### config.mk
export PLATFORM = asap7
export DESIGN_NAME = selector_four
export DESIGN_NICKNAME = d
export VERILOG_FILES = /design/src/rtl/selector_four.sv
export SDC_FILE = /design/constraint.sdc
export NUM_CORES = 1
export LEC_CHECK = 0
export BUFFER_PORTS_ARGS = -buffer_cell BUFx2_ASAP7_75t_R
export CORE_AREA = 1 1 5.1 5.3
export CORNER = TC
export DETAILED_ROUTE_END_ITERATION = 10
export DIE_AREA = 0 0 6.1 6.3
export HOLD_SLACK_MARGIN = 2.0
export PLACE_DENSITY_LB_ADDON = 0.15
export REMOVE_ABC_BUFFERS = 1
export SLEW_MARGIN = 30
export SYNTH_ARGS = -nofsm -noshare
export SYNTH_HDL_FRONTEND = slang
export SYNTH_SLANG_ARGS = --single-unit
### constraint.sdc
# times in ps, capacitances in fF
create_clock -name clk -period 375 [get_ports clk]
set_input_delay 112.5 -clock clk [delete_from_list [all_inputs] [get_ports clk]]
set_output_delay 112.5 -clock clk [all_outputs]
set_load 0.5 [all_outputs]
### src/rtl/selector_four.sv
// 4:1 bit selector with registered copies, a change pulse and optional per-channel select counters.
// Counters are built only when SELECTOR_FOUR_STATS_EN is defined; otherwise cnt is tied to 0.
module selector_four #(
  parameter logic RESET_VAL = 1'b0,
  parameter int   CNT_W     = 8
) (
  input  logic               clk,
  input  logic               rst,
  input  logic [3:0]         in,
  input  logic [1:0]         sel,
  input  logic               clr,
  output logic               out,
  output logic               out_q,
  output logic [1:0]         sel_q,
  output logic               chg,
  output logic [4*CNT_W-1:0] cnt
);

  logic chg_d;

  assign out   = in[sel];
  assign chg_d = (out != out_q);

  always_ff @(posedge clk or posedge rst) begin
    if (rst) begin
      out_q <= RESET_VAL;
      sel_q <= 2'b00;
      chg   <= 1'b0;
    end else begin
      out_q <= out;
      sel_q <= sel;
      chg   <= chg_d;
    end
  end

`ifdef SELECTOR_FOUR_STATS_EN
  genvar gi;
  generate
    for (gi = 0; gi < 4; gi++) begin : g_cnt
      logic [CNT_W-1:0] cnt_q;
      logic [CNT_W-1:0] cnt_d;

      // Clear has priority; the channel credited is the one already latched in sel_q.
      always_comb begin
        cnt_d = cnt_q;
        if (clr) begin
          cnt_d = '0;
        end else if ((sel_q == 2'(gi)) && (cnt_q != {CNT_W{1'b1}})) begin
          cnt_d = cnt_q + 1'b1;
        end
      end

      always_ff @(posedge clk or posedge rst) begin
        if (rst) begin
          cnt_q <= '0;
        end else begin
          cnt_q <= cnt_d;
        end
      end

      assign cnt[gi*CNT_W +: CNT_W] = cnt_q;
    end
  endgenerate
`else
  logic unused_clr;
  assign unused_clr = clr;
  assign cnt        = '0;
`endif

endmodule

### asap7_excerpts/config.mk
# Some lines of asap7/config.mk
# The design's config.mk overrides what is set with ?=.
export DONT_USE_CELLS          = *x1p*_ASAP7* *xp*_ASAP7*
export DONT_USE_CELLS          += SDF* ICG*
export IO_PLACER_H             ?= M4
export IO_PLACER_V             ?= M5
export MIN_ROUTING_LAYER       ?= M2
export MIN_CLK_ROUTING_LAYER   ?= M4
export MAX_ROUTING_LAYER       ?= M7
### asap7_excerpts/tech.lef
# Some lines of asap7/lef/asap7_tech_1x_201209.lef
LAYER M1
  TYPE ROUTING ;
  DIRECTION VERTICAL ;
  PITCH 0.036 ;
  WIDTH 0.018 ;
END M1
LAYER M2
  TYPE ROUTING ;
  DIRECTION HORIZONTAL ;
  WIDTH 0.018 ;
  PITCH 0.045 0.036 ;
END M2
LAYER M3
  TYPE ROUTING ;
  DIRECTION VERTICAL ;
  PITCH 0.036 ;
  WIDTH 0.018 ;
END M3
LAYER M4
  TYPE ROUTING ;
  DIRECTION HORIZONTAL ;
  PITCH 0.048 ;
  WIDTH 0.024 ;
END M4
LAYER M5
  TYPE ROUTING ;
  DIRECTION VERTICAL ;
  PITCH 0.048 ;
  WIDTH 0.024 ;
END M5
LAYER M6
  TYPE ROUTING ;
  DIRECTION HORIZONTAL ;
  PITCH 0.064 ;
  WIDTH 0.032 ;
END M6
LAYER M7
  TYPE ROUTING ;
  DIRECTION VERTICAL ;
  PITCH 0.064 ;
  WIDTH 0.032 ;
  TYPE ROUTING ;
  DIRECTION VERTICAL ;
END M7
# Some lines of asap7/lef/asap7sc7p5t_28_R_1x_220121a.lef
SITE asap7sc7p5t
  CLASS CORE ;
  SIZE 0.054 BY 0.270 ;
END asap7sc7p5t
### asap7_excerpts/setRC.tcl
# Some lines of asap7/setRC.tcl
# kohm/um and fF/um, for estimates until the routed wires are extracted.
set_layer_rc -layer M2 -resistance 4.62311E-02 -capacitance 1.84542E-01
set_layer_rc -layer M3 -resistance 3.63251E-02 -capacitance 1.53955E-01
set_layer_rc -layer M4 -resistance 2.03083E-02 -capacitance 1.89434E-01
set_layer_rc -layer M5 -resistance 1.93005E-02 -capacitance 1.71593E-01
set_layer_rc -layer M6 -resistance 1.18619E-02 -capacitance 1.76146E-01
set_layer_rc -layer M7 -resistance 1.25311E-02 -capacitance 1.47030E-01
set_wire_rc -signal -resistance 3.23151E-02 -capacitance 1.73323E-01
set_wire_rc -clock -resistance 5.13971E-02 -capacitance 1.44549E-01
### asap7_excerpts/cells.lib
/* An excerpt, not the whole library; the values are those that the flow read. Cells: for some kinds
   of gate, the type with the most total area after synthesis (run 1). It also covers part of the
   worst setup path after synthesis (run 1). Delay tables are given for some arcs of that path, cut
   to the rows and columns near its slews and loads. Of an arc's conditions, only those that set its
   delay on the path are kept. All files have the units and conditions of the first. Everything else
   is left out. */
/* asap7/lib/NLDM/asap7sc7p5t_INVBUF_RVT_TT_nldm_220122.lib.gz */
library (asap7sc7p5t_INVBUF_RVT_TT_nldm_211120) {
  delay_model : table_lookup;
  capacitive_load_unit (1,ff);
  leakage_power_unit : "1pW";
  time_unit : "1ps";
  voltage_unit : "1V";
  nom_temperature : 25;
  nom_voltage : 0.7;
  operating_conditions (PVT_0P7V_25C) {
    process : 1;
    temperature : 25;
    voltage : 0.7;
  }
  cell (BUFx2_ASAP7_75t_R) {
    area : 0.0729;
    leakage_power () {
      value : 136.426;
    }
    pin (Y) {
      direction : output;
      function : "A";
      max_capacitance : 92.16;
    }
    pin (A) {
      direction : input;
      capacitance : 0.534279;
    }
  }
  cell (INVx1_ASAP7_75t_R) {
    area : 0.04374;
    leakage_power () {
      value : 51.1588;
    }
    pin (Y) {
      direction : output;
      function : "!A";
      max_capacitance : 46.08;
    }
    pin (A) {
      direction : input;
      capacitance : 0.619928;
    }
  }
}
/* asap7/lib/NLDM/asap7sc7p5t_OA_RVT_TT_nldm_211120.lib.gz */
library (asap7sc7p5t_OA_RVT_TT_nldm_211120) {
  lu_table_template (delay_template_7x7_x1) {
    variable_1 : input_net_transition;
    variable_2 : total_output_net_capacitance;
  }
  cell (OA211x2_ASAP7_75t_R) {
    area : 0.11664;
    pin (Y) {
      direction : output;
      function : "(A1 * B * C) + (A2 * B * C)";
      max_capacitance : 92.16;
      timing () {
        related_pin : "B";
        timing_sense : positive_unate;
        timing_type : combinational;
        when : "(A1 * A2 * C)";
        cell_fall (delay_template_7x7_x1) {
          index_1 ("5, 10, 20");
          index_2 ("1.44, 2.88, 5.76");
          values ( \
            "35.09, 39.0991, 45.5272", \
            "36.8354, 40.8781, 47.2683", \
            "40.1358, 44.159, 50.5925" \
          );
        }
      }
    }
    pin (A1) {
      direction : input;
      capacitance : 0.488092;
    }
    pin (A2) {
      direction : input;
      capacitance : 0.516908;
    }
    pin (B) {
      direction : input;
      capacitance : 0.393812;
    }
    pin (C) {
      direction : input;
      capacitance : 0.404454;
    }
  }
}
/* asap7/lib/NLDM/asap7sc7p5t_SEQ_RVT_TT_nldm_220123.lib */
library (asap7sc7p5t_SEQ_RVT_TT_nldm_220123) {
  cell (DFFASRHQNx1_ASAP7_75t_R) {
    area : 0.37908;
    leakage_power () {
      value : 288.555;
    }
    pin (QN) {
      direction : output;
      function : "IQN";
      max_capacitance : 46.08;
    }
    pin (CLK) {
      direction : input;
      capacitance : 0.462899;
    }
    pin (D) {
      direction : input;
      capacitance : 0.561679;
    }
    pin (RESETN) {
      direction : input;
      capacitance : 0.73979;
    }
    pin (SETN) {
      direction : input;
      capacitance : 1.07945;
    }
    ff (IQN,IQNN) {
      clear : "!SETN";
      clocked_on : "CLK";
      next_state : "!D";
      preset : "!RESETN";
    }
  }
}
/* asap7/lib/NLDM/asap7sc7p5t_SIMPLE_RVT_TT_nldm_211120.lib.gz */
library (asap7sc7p5t_SIMPLE_RVT_TT_nldm_211120) {
  lu_table_template (delay_template_7x7_x1) {
    variable_1 : input_net_transition;
    variable_2 : total_output_net_capacitance;
  }
  cell (NAND2x1_ASAP7_75t_R) {
    area : 0.08748;
    pin (Y) {
      direction : output;
      function : "(!A) + (!B)";
      max_capacitance : 46.08;
      timing () {
        related_pin : "A";
        timing_sense : negative_unate;
        timing_type : combinational;
        cell_fall (delay_template_7x7_x1) {
          index_1 ("5, 10");
          index_2 ("0.72, 1.44, 2.88");
          values ( \
            "7.47976, 9.5856, 13.7298", \
            "8.81233, 10.9406, 15.108" \
          );
        }
      }
    }
    pin (A) {
      direction : input;
      capacitance : 0.990183;
    }
    pin (B) {
      direction : input;
      capacitance : 0.990331;
    }
  }
  cell (NOR2x2_ASAP7_75t_R) {
    area : 0.1458;
    pin (Y) {
      direction : output;
      function : "(!A * !B)";
      max_capacitance : 92.16;
      timing () {
        related_pin : "A";
        timing_sense : negative_unate;
        timing_type : combinational;
        cell_rise (delay_template_7x7_x1) {
          index_1 ("10, 20, 40");
          index_2 ("1.44, 2.88, 5.76");
          values ( \
            "10.9319, 13.8412, 19.5567", \
            "13.3093, 16.5588, 22.3175", \
            "16.4824, 20.3832, 27.1956" \
          );
        }
      }
    }
    pin (A) {
      direction : input;
      capacitance : 1.93079;
    }
    pin (B) {
      direction : input;
      capacitance : 2.05083;
    }
  }
}
# After elaboration in Yosys (flattened, before gate mapping)

Cells that the tools add are included.
Widths: inputs -> output; s select.

Flip-flop bits (word level): 4

$lt $le $gt $ge: 1
Equality and inequality tests: 1
Muxes and demuxes: 2

Operators by type and width:

| kind               | number |
|---|---|
| $lt 2x3->1 const B | 1 |
| $bmux 1 s2         | 1 |
| $mux 1             | 1 |
| $ne 1x1->1         | 1 |

# Depth between registers and ports, before layout

Gate-level depths: netlist (run 1).

Word-level depth: 3
Depth in mapped cells: 4
Gate-level depth less buffers: 4

# Least setup slack after synthesis (run 1)

Ideal clock, no wire load.

Path kind: input -> output
From: in in[2]
To: out out
Data arrival time: 169.4 ps
Data required time: 262.5 ps
Path slack: 93.1 ps
Cell stages on the path: 3
Buffers on the path: 0
Cells stage by stage: NAND2x1 > OA211x2 > NOR2x2

Longest elaborated chain between the ends: 2

RTL lines:

| item                         | line | text |
|---|---|---|
| start, declared              | 9    | `input logic [3:0] in,` |
| $bmux 1 s2                   | 21   | `assign out = in[sel];` |
| $mux 1 (implied by the code) | 21   |  |
| end, declared                | 12   | `output logic out,` |

Every way passes these cells. The select of a mux whose other input is x is not followed.

# Worst setup path in the final report (run 1)

From: in sel[1]
To: out out

Longest elaborated chain between the ends: 2

RTL lines:

| item                         | line | text |
|---|---|---|
| start, declared              | 10   | `input logic [1:0] sel,` |
| $bmux 1 s2                   | 21   |  |
| $mux 1 (implied by the code) | 21   |  |

Every way passes these cells. The select of a mux whose other input is x is not followed.

# Use of the excerpt's cells after synthesis (run 1)

Instances and area:

| cell                         | number | area (um2) |
|---|---|---|
| BUFx2                        | 32     | 2.333 |
| DFFASRHQNx1                  | 4      | 1.516 |
| INVx1                        | 8      | 0.350 |
| OA211x2                      | 2      | 0.233 |
| NAND2x1                      | 2      | 0.175 |
| NOR2x2                       | 1      | 0.146 |
| types not in the excerpt (3) | 3      | 0.262 |
| all cells                    | 52     | 5.016 |

# Worst setup path after synthesis (run 1), arc by arc

Ideal clock, no wire load.

Path kind: input -> output
Input arrival: 112.5 ps

Arcs:

| cell    | pins   | edges        | input transition (ps) | fanout | load (fF) | cell delay (ps) | output arrival (ps) |
|---|---|---|---|---|---|---|---|
| NAND2x1 | A -> Y | rise -> fall | 0.0                   | 1      | 0.39      | 5.2             | 117.7 |
| OA211x2 | B -> Y | fall -> fall | 5.3                   | 1      | 1.93      | 36.6            | 154.3 |
| NOR2x2  | A -> Y | fall -> rise | 17.3                  | 3      | 2.57      | 15.1            | 169.4 |

Data arrival time: 169.4 ps
Data required time: 262.5 ps
Path slack: 93.1 ps

==> results.yml, run 1 <==
run:
  cap_violations: 0
setup_path:
  worst-path-max-fanout: 5
  r2r_end: "chg"
  cp_slowest_stage_delay_ps: 38
  rrSetupSlack_ps: 266
  crit_top_cell: "BUFx2"
  cp.arrival_ps: 217
  endpoint_kind: "output port"
  worst_ep_required_time_ps: 263
  cp-start-kind: "input port"
  rr_startpoint: "out_q"
  crit_type: "input port to output port"
  cpMaxStageDelayCell: "OA211x2"
  worstRegToRegCells: 1
  path_cells: "BUFx2 -> NAND2x1 -> OA211x2 -> NOR2x2 -> BUFx2"
clock_tree:
  tritoncts: "done"
  clock_tree.buffer_depth: 2
  cts_num_sinks: 4
  h-tree-depth: 1
  cts_root_buf: "BUFx2"
  clock_latency_ps: 34
  post_cts_resize_count: 0
  cts_made_buffers: 3
  clk_pin_slew_ps: 9
  post-cts-setup-buffers: 0
  ctsHoldBuffers: 0
power:
  p_per_area_nw_per_um2: 5390
  vdd_drop_max_v: 0.000991
  finalPower_uw: 33.1
  p_leak_uw: 0.00252
sta:
  timing.final.crit_share: 0.879
  fmax_mhz: 3030
  tightest_slew_ps: 34.3
  maxSlewHeadroom: 0.893
  fin_skew_ps: 0.0496
  period_minus_slack_ps: 330
  setup_violations: 0
  fin_tns_setup_ps: 0
  grt_setup_unrepaired: "no"
  finalHoldViolCount: 0
  whs_ps: 58.0
  slew_viol_final: 0
floorplan:
  die_width_um: 6.10
  start_util: 0.306
  io_pins: 46
  die_area_um2: 38.4
  num_rows: 15
  core_region_area_um2: 16.4
  die_h_um: 6.30
logic_synthesis:
  syn_area_per_cell_um2: 0.0965
  synthAdderAreaFrac: 0
  synth_xor_area_frac: 0.0349
  ys_seq_area_frac: 0.302
  synth_warnings: 1
  synth-simple-area-share: 0.0640
  ys_types: 9
  syn_area_um2: 5.02
  synth-seq-cells: 4
  synth_compound_area_frac: 0.0465
  syn_inst: 52
  synth_comb_area_leader: "buffers and inverters"
placement:
  dp_hpwl_um: 82.4
  port_buffers: 12
  gp_congestion: 0.471
  post-place-cells: 96
global_routing:
  grt_util_all_layers: 0.0287
  grt_max_degree: 6
  overflow: 0
  grt_pass1_vias: 344
  grt_first_pass_wirelength_um: 129
min_path:
  hp-class: "flip-flop to flip-flop"
  hold_end: "chg"
  hold_start: "out_q"
  whs_path_depth: 1
route:
  drt_iter0_markers: 1
  drc: 0
  first_pass_iters: 2
  dr_total_vias: 311
  finalWirelength_um: 83
  viasPerCell: 3.14
  routedWlPerCell_um: 0.838
  ant_nets: 0
final_layout:
  mostFrequentLayoutCells: "TIELOx1, BUFx2, INVx1"
  final_common_cell: "TIELOx1"
  nNetsFinal: 80
  num_antenna_cells: 0
  drive_gt1_frac: 0.261
  post-route-util: 0.374
  n_fill_cell: 114
  final_cells: 99
  syn2layout_area_growth_pct: 22.4
outcome:
  status: "finished, final reports clean"
kinds of logic (layout without fill, tap and decap cells):
logic type,after synthesis,after routing
buf+inv,40,23
flops,4,4
simple gates,3,3
other cells,2,36
compound gates,2,2
xor+xnor,1,1
Yosys cell counts:
cell         number  share of area
BUFx2            32           0.47
DFFASRHQNx1       4           0.30
INVx1             8          0.070
NAND2x1           2          0.035
NOR2x2            1          0.029
OA211x2           2          0.047
TIEHIx1           1         0.0087
TIELOx1           1         0.0087
XNOR2x1           1          0.035
area by class of cell:
| type | instances | area (µm²) | share of cell area |
|---|---|---|---|
| Inverter | 8 | 0.350 | 0.0570 |
| Clock buffer | 3 | 0.219 | 0.0356 |
| Timing Repair Buffer | 12 | 0.875 | 0.143 |
| Tie cell | 36 | 1.57 | 0.257 |
| Multi-Input combinational cell | 6 | 0.729 | 0.119 |
| Sequential cell | 4 | 1.52 | 0.247 |
| Tap cell | 30 | 0.875 | 0.143 |
per-layer routing:
| metal | vias up | wire length, µm | track usage | part of all wire |
|---|---|---|---|---|
| M1 | 115 | - | - | - |
| M2 | 117 | 14 | 0.0278 | 0.17 |
| M5 | 0 | 12 | 0.0272 | 0.14 |
| M7 | - | 0 | 0 | 0 |
| M4 | 27 | 31 | 0.0596 | 0.37 |
| M3 | 52 | 26 | 0.0366 | 0.31 |
| M6 | 0 | 0 | 0 | 0 |
flip-flops by register name (all words and copies together), names as in the netlist:
name	count
sel_q	2
out_q	1
chg	1
how the worst max path moves through the flow:
| stage | startpoint | end | slack [ps] | cells after the start |
|---|---|---|---|---|
| finish | sel[1] | out | 45 | 5 |
| global placement | sel[1] | out | 44 | 5 |
| floorplan | in[2] | out | 93 | 3 |
| global route | sel[1] | out | 41 | 5 |
| detailed placement | sel[1] | out | 44 | 5 |
| CTS | sel[1] | out | 44 | 5 |
stage by stage:
step           setup WS [ps]  instance area, µm²
2_1_floorplan           93.1                4.17
3_3_place_gp            44.3                5.92
3_5_place_dp            44.3                5.92
4_1_cts                 44.2                6.14
5_1_grt                 40.7                6.14
6_report                45.3                6.14
where the power goes:
part           total, µW  switching (µW)  internal (µW)  leakage (µW)
combinational       7.86            4.18           3.68       0.00160
sequential          12.4           0.529           11.9      0.000722
clock               12.8            4.75           8.03      0.000205
worst max-delay path, delay by kind of cell:
kind            cells  cell delay (ps)
buf+inv             2               41
compound gates      1               38
simple gates        2               25
Note: power is estimated with default switching activity, not from simulation.
==> inputs of run 2 (changes only) <==
- BUFFER_PORTS_ARGS: -buffer_cell BUFx2_ASAP7_75t_R -> -buffer_cell BUFx3_ASAP7_75t_R
==> run 2 against run 1 <==
  * Critical path depth stayed put
  * Via count is 2.3% higher
  * Sequential power hardly changed
  * Hold slack better by 0.23 ps
  * Die area stayed put
  * Setup slack better by 5.5 ps
  * Fmax is 1.7% higher
  * Critical path type unchanged
  * Largest power group unchanged
  * Highest routed layer unchanged
==> results.yml, run 2 (synthesis gave the netlist of run 1 again) <==
placement:
  post-place-cells: 96
  dp_hpwl_um: 83.7
  gp_congestion: 0.471
  port_buffers: 12
final_layout:
  final_cells: 99
  reg_top3: "sel_q (2), chg (1), out_q (1)"
  final_common_cell: "TIELOx1"
  syn2layout_area_growth_pct: 25.9
  mostFrequentLayoutCells: "TIELOx1, BUFx3, INVx1"
  num_antenna_cells: 0
  nNetsFinal: 80
  drive_gt1_frac: 0.261
  largest_reg_flops: 2
  regMostFlops: "sel_q"
clock_tree:
  cts_num_sinks: 4
  clk_pin_slew_ps: 9
  post_cts_resize_count: 0
  tritoncts: "done"
  h-tree-depth: 1
  cts_made_buffers: 3
  cts_root_buf: "BUFx2"
  clock_tree.buffer_depth: 2
  ctsHoldBuffers: 0
  post-cts-setup-buffers: 0
  clock_latency_ps: 34
route:
  first_pass_iters: 2
  ant_nets: 0
  wl_m3_um: 27
  drc: 0
  wl_m2_um: 14
  dr_total_vias: 318
  finalWirelength_um: 85
  viasPerCell: 3.21
  drt_iter0_markers: 1
  wl_m4_um: 30
  routedWlPerCell_um: 0.859
sta:
  timing.final.crit_share: 0.865
  maxSlewHeadroom: 0.892
  finalHoldViolCount: 0
  setup_violations: 0
  fmax_mhz: 3080
  tightest_slew_ps: 34.5
  slew_viol_final: 0
  fin_skew_ps: 0.0494
  grt_setup_unrepaired: "no"
  period_minus_slack_ps: 324
  fin_tns_setup_ps: 0
setup_path:
  path_cells: "BUFx3 -> NAND2x1 -> OA211x2 -> NOR2x2 -> BUFx3"
  worst-path-max-fanout: 5
  crit_buf_inv: 2
  crit_top_cell: "BUFx3"
  cp.arrival_ps: 212
  crit_type: "input port to output port"
  cpLargestDelayFamily: "compound AO/OA/AOI/OAI gates"
  worst_ep_required_time_ps: 263
  cp-start-kind: "input port"
  cp_slowest_stage_delay_ps: 38
  endpoint_kind: "output port"
  cpMaxStageDelayCell: "OA211x2"
floorplan:
  die_h_um: 6.30
  die_area_um2: 38.4
  start_util: 0.306
  core_region_area_um2: 16.4
  die_width_um: 6.10
  io_pins: 46
  num_rows: 15
power:
  p_sw_uw: 9.50
  p_per_area_nw_per_um2: 5400
  vdd_drop_max_v: 0.000785
  clockPowerShare: 0.374
  sw_frac_of_total: 0.279
  p_seq_frac: 0.364
  intPower_uw: 24.6
  p_leak_uw: 0.00293
  pwr-share-comb: 0.262
global_routing:
  grt_first_pass_wirelength_um: 133
  grt_max_degree: 6
  grt_pass1_vias: 356
  overflow: 0
  grt_util_all_layers: 0.0297
outcome:
  status: "finished, final reports clean"
min_path:
  hp-class: "flip-flop to flip-flop"
run:
  cap_violations: 0
==> run 2: cell count changes in the layout (fill, tap and decap cells not counted) <==
| cell | before | now |
|---|---|---|
| BUFx2 | 15 | 3 |
| BUFx3 | 0 | 12 |
==> run 2: path summary, 6_finish.rpt <==
| path | start | end | slack, ps | depth (start not counted) |
|---|---|---|---|---|
| max reg2reg | out_q | chg | 266 | 1 |
| max | sel[1] | out | 51 | 5 |
| min in group asynchronous | rst | chg | 81 | 2 |
| min reg2reg | out_q | chg | 58 | 1 |
| max in group asynchronous | rst | sel_q[0] | 282 | 2 |
| min | out_q | chg | 58 | 1 |
==> run 2: area by class of cell <==
cell class | instances | area, µm²
inverter | 8 | 0.350
fill | 98 | 10.1
sequential | 4 | 1.52
tap | 30 | 0.875
tie | 36 | 1.57
clock buffer | 3 | 0.219
multi-input combinational | 6 | 0.729
timing repair buffer | 12 | 1.05
==> run 2: power groups by stage <==
stage               combinational [µW]  sequential (µW)  clock [µW]
floorplan                         4.23             12.5           0
global placement                  8.77             12.6           0
detailed placement                8.79             12.6           0
CTS                               8.80             12.4        13.1
global route                      9.75             12.5        13.8
finish                            8.93             12.4        12.8
==> run 2: through the flow <==
step                total power, µW  worst slack [ps]  instance area (µm²)  utilization  hold slack, ps
finish                         34.1              50.7                 6.31        0.385            58.2
global route                   36.1              47.6                 6.31        0.385            60.9
CTS                            34.3              50.0                 6.31        0.385            58.9
detailed placement             21.4              50.2                 6.09        0.372            59.0
global placement               21.3              50.3                 6.09        0.372            58.5
floorplan                      16.8              93.1                 4.17            -            57.1
==> run 2: layer usage <==
layer / share of wire / global-route usage / vias up
M3: 0.32 / 0.0382 / 52
M1: - / - / 115
M6: 0 / 0 / 0
M2: 0.16 / 0.0268 / 124
M5: 0.14 / 0.0316 / 0
M4: 0.35 / 0.0596 / 27
M7: 0 / 0 / -
==> inputs of run 3 (changes only) <==
- ABC_AREA: not set -> 1
- PLACE_DENSITY: not set -> 0.89
- PLACE_DENSITY_LB_ADDON: 0.15 -> not set
==> run 3 against run 2 <==
  * Via count grew 16%
  * Sequential cell count unchanged
  * Critical path type unchanged
  * Core utilization rose by 6.4 points
  * Power grew 7.4%
  * Clock power is essentially flat
  * Wire length increased by 20%
  * Critical path depth is 1 higher
  * Largest power group unchanged
  * Clock-buffer cell count unchanged
==> results.yml, run 3 <==
setup_path:
  worst-path-max-fanout: 5
  cp.arrival_ps: 215
  worstRegToRegCells: 3
  cp-start-kind: "input port"
  crit_type: "input port to output port"
  cp_slowest_stage_delay_ps: 21
  endpoint_kind: "output port"
  cpMaxStageDelayCell: "AND2x4"
  path_cells: "BUFx3 -> INVx4 -> NAND2x2 -> AND2x4 -> NOR2x1 -> BUFx3"
  crit_top_cell: "BUFx3"
  worst_ep_required_time_ps: 263
route:
  drt_iter0_markers: 2
  finalWirelength_um: 102
  viasPerCell: 3.45
  routedWlPerCell_um: 0.953
  ant_nets: 0
  drc: 0
  dr_total_vias: 369
  first_pass_iters: 2
floorplan:
  die_h_um: 6.30
  num_rows: 15
  start_util: 0.370
  core_region_area_um2: 16.4
  die_width_um: 6.10
  die_area_um2: 38.4
  io_pins: 46
power:
  pwr-share-comb: 0.326
  p_seq_frac: 0.326
  sw_frac_of_total: 0.323
  p_sw_uw: 11.8
  clockPowerShare: 0.348
  intPower_uw: 24.8
  vdd_drop_max_v: 0.00113
  p_leak_uw: 0.00380
  p_per_area_nw_per_um2: 4980
run:
  cap_violations: 0
clock_tree:
  post_cts_resize_count: 0
  h-tree-depth: 1
  clock_tree.buffer_depth: 2
  tritoncts: "done"
  post-cts-setup-buffers: 0
  ctsHoldBuffers: 0
  clock_latency_ps: 33
  cts_num_sinks: 4
  cts_made_buffers: 3
  clk_pin_slew_ps: 9
  cts_root_buf: "BUFx2"
sta:
  whs_ps: 70.4
  tightest_slew_ps: 34.3
  period_minus_slack_ps: 327
  slew_viol_final: 0
  setup_violations: 0
  finalHoldViolCount: 0
  fin_skew_ps: 0.0163
  timing.final.crit_share: 0.873
  grt_setup_unrepaired: "no"
  fmax_mhz: 3060
  fin_tns_setup_ps: 0
  maxSlewHeadroom: 0.893
final_layout:
  design_area_um2: 7.36
  num_antenna_cells: 0
  nNetsFinal: 88
  reg_top3: "sel_q (2), chg (1), out_q (1)"
  final_common_cell: "TIELOx1"
  drive_gt1_frac: 0.273
  regMostFlops: "sel_q"
  multi_input_area_um2: 1.78
  syn2layout_area_growth_pct: 21.4
  largest_reg_flops: 2
  n_fill_cell: 94
  seq_area_um2: 1.52
  post-route-util: 0.449
  mostFrequentLayoutCells: "TIELOx1, BUFx3, INVx1"
  final_cells: 107
logic_synthesis:
  async_flop_share: 1.00
  yosysMostFrequentCell: "BUFx2"
  ys_seq_area_frac: 0.250
  ys_top_cells_by_area: "BUFx2, DFFASRHQNx1, OAI21x1, AND2x4, NAND2x2"
  synth-seq-cells: 4
  syn_area_um2: 6.07
  syn_inst: 60
  synth_top_area_cell: "BUFx2"
  synthFlopType: "DFFASRHQNx1"
  synth_common_cells: "BUFx2, INVx1, DFFASRHQNx1, OAI21x1, NOR2x1"
  ys_types: 13
  syn_area_per_cell_um2: 0.101
  yosys.area.top_type_share: 0.385
  synth_warnings: 1
min_path:
  whs_path_depth: 2
  hp-class: "flip-flop to flip-flop"
global_routing:
  grt_first_pass_wirelength_um: 159
  grt_max_degree: 6
  overflow: 0
  grt_pass1_vias: 433
  grt_util_all_layers: 0.0331
placement:
  post-place-cells: 104
  port_buffers: 12
  gp_congestion: 0.473
  dp_hpwl_um: 104
  place_area_um2: 7.14
outcome:
  status: "finished, final reports clean"
==> run 3: layout make-up <==
type	count	area share
multi-input cells	15	0.242
inverters	7	0.0475
repair buffers	12	0.143
clock buffers	3	0.0297
flip-flops and latches	4	0.206
well taps	30	0.119
tie cells	36	0.214
==> run 3: path summary, 6_finish.rpt <==
| path | from | to | slack (ps) |
|---|---|---|---|
| setup / recovery | sel[0] | out | 48 |
| setup reg to reg | out_q | chg | 240 |
| max in group asynchronous | rst | out_q | 282 |
| hold / removal | out_q | chg | 70 |
| hold reg to reg | out_q | chg | 70 |
| min in group asynchronous | rst | sel_q[0] | 81 |
==> run 3: critical path: cells and delay by family <==
kind	cells	cell delay [ps]
buffers and inverters	3	53
and+or+nand+nor	3	47
==> run 3: power groups by stage <==
| stage | Combinational (µW) | Sequential (µW) | Clock (µW) |
|---|---|---|---|
| 2_1_floorplan | 6.60 | 12.0 | 0 |
| 3_3_place_gp | 11.6 | 12.1 | 0 |
| 3_5_place_dp | 11.8 | 12.1 | 0 |
| 4_1_cts | 11.8 | 12.0 | 12.9 |
| 5_1_grt | 12.9 | 12.0 | 14.0 |
| 6_report | 12.0 | 11.9 | 12.7 |
==> run 3: kinds of logic after synthesis <==
| group | Yosys count | share of synthesized area |
|---|---|---|
| compound gates | 6 | 0.115 |
| simple gates | 9 | 0.178 |
| buf+inv | 39 | 0.442 |
| other cells | 2 | 0.0144 |
| flops | 4 | 0.250 |
==> run 3: layer usage <==
layer,share of wire,wire length [µm],GRT usage
M4,0.29,30,0.0516
M2,0.19,19,0.0391
M5,0.11,11,0.0261
M7,0,0,0
M6,0,0,0
M3,0.40,41,0.0529
==> run 3: metrics by stage <==
step | worst slack (ps) | power [µW]
2_1_floorplan | 100 | 18.6
3_3_place_gp | 49.2 | 23.7
3_5_place_dp | 46.8 | 23.9
4_1_cts | 47.5 | 36.7
5_1_grt | 44.0 | 38.9
6_report | 47.7 | 36.6
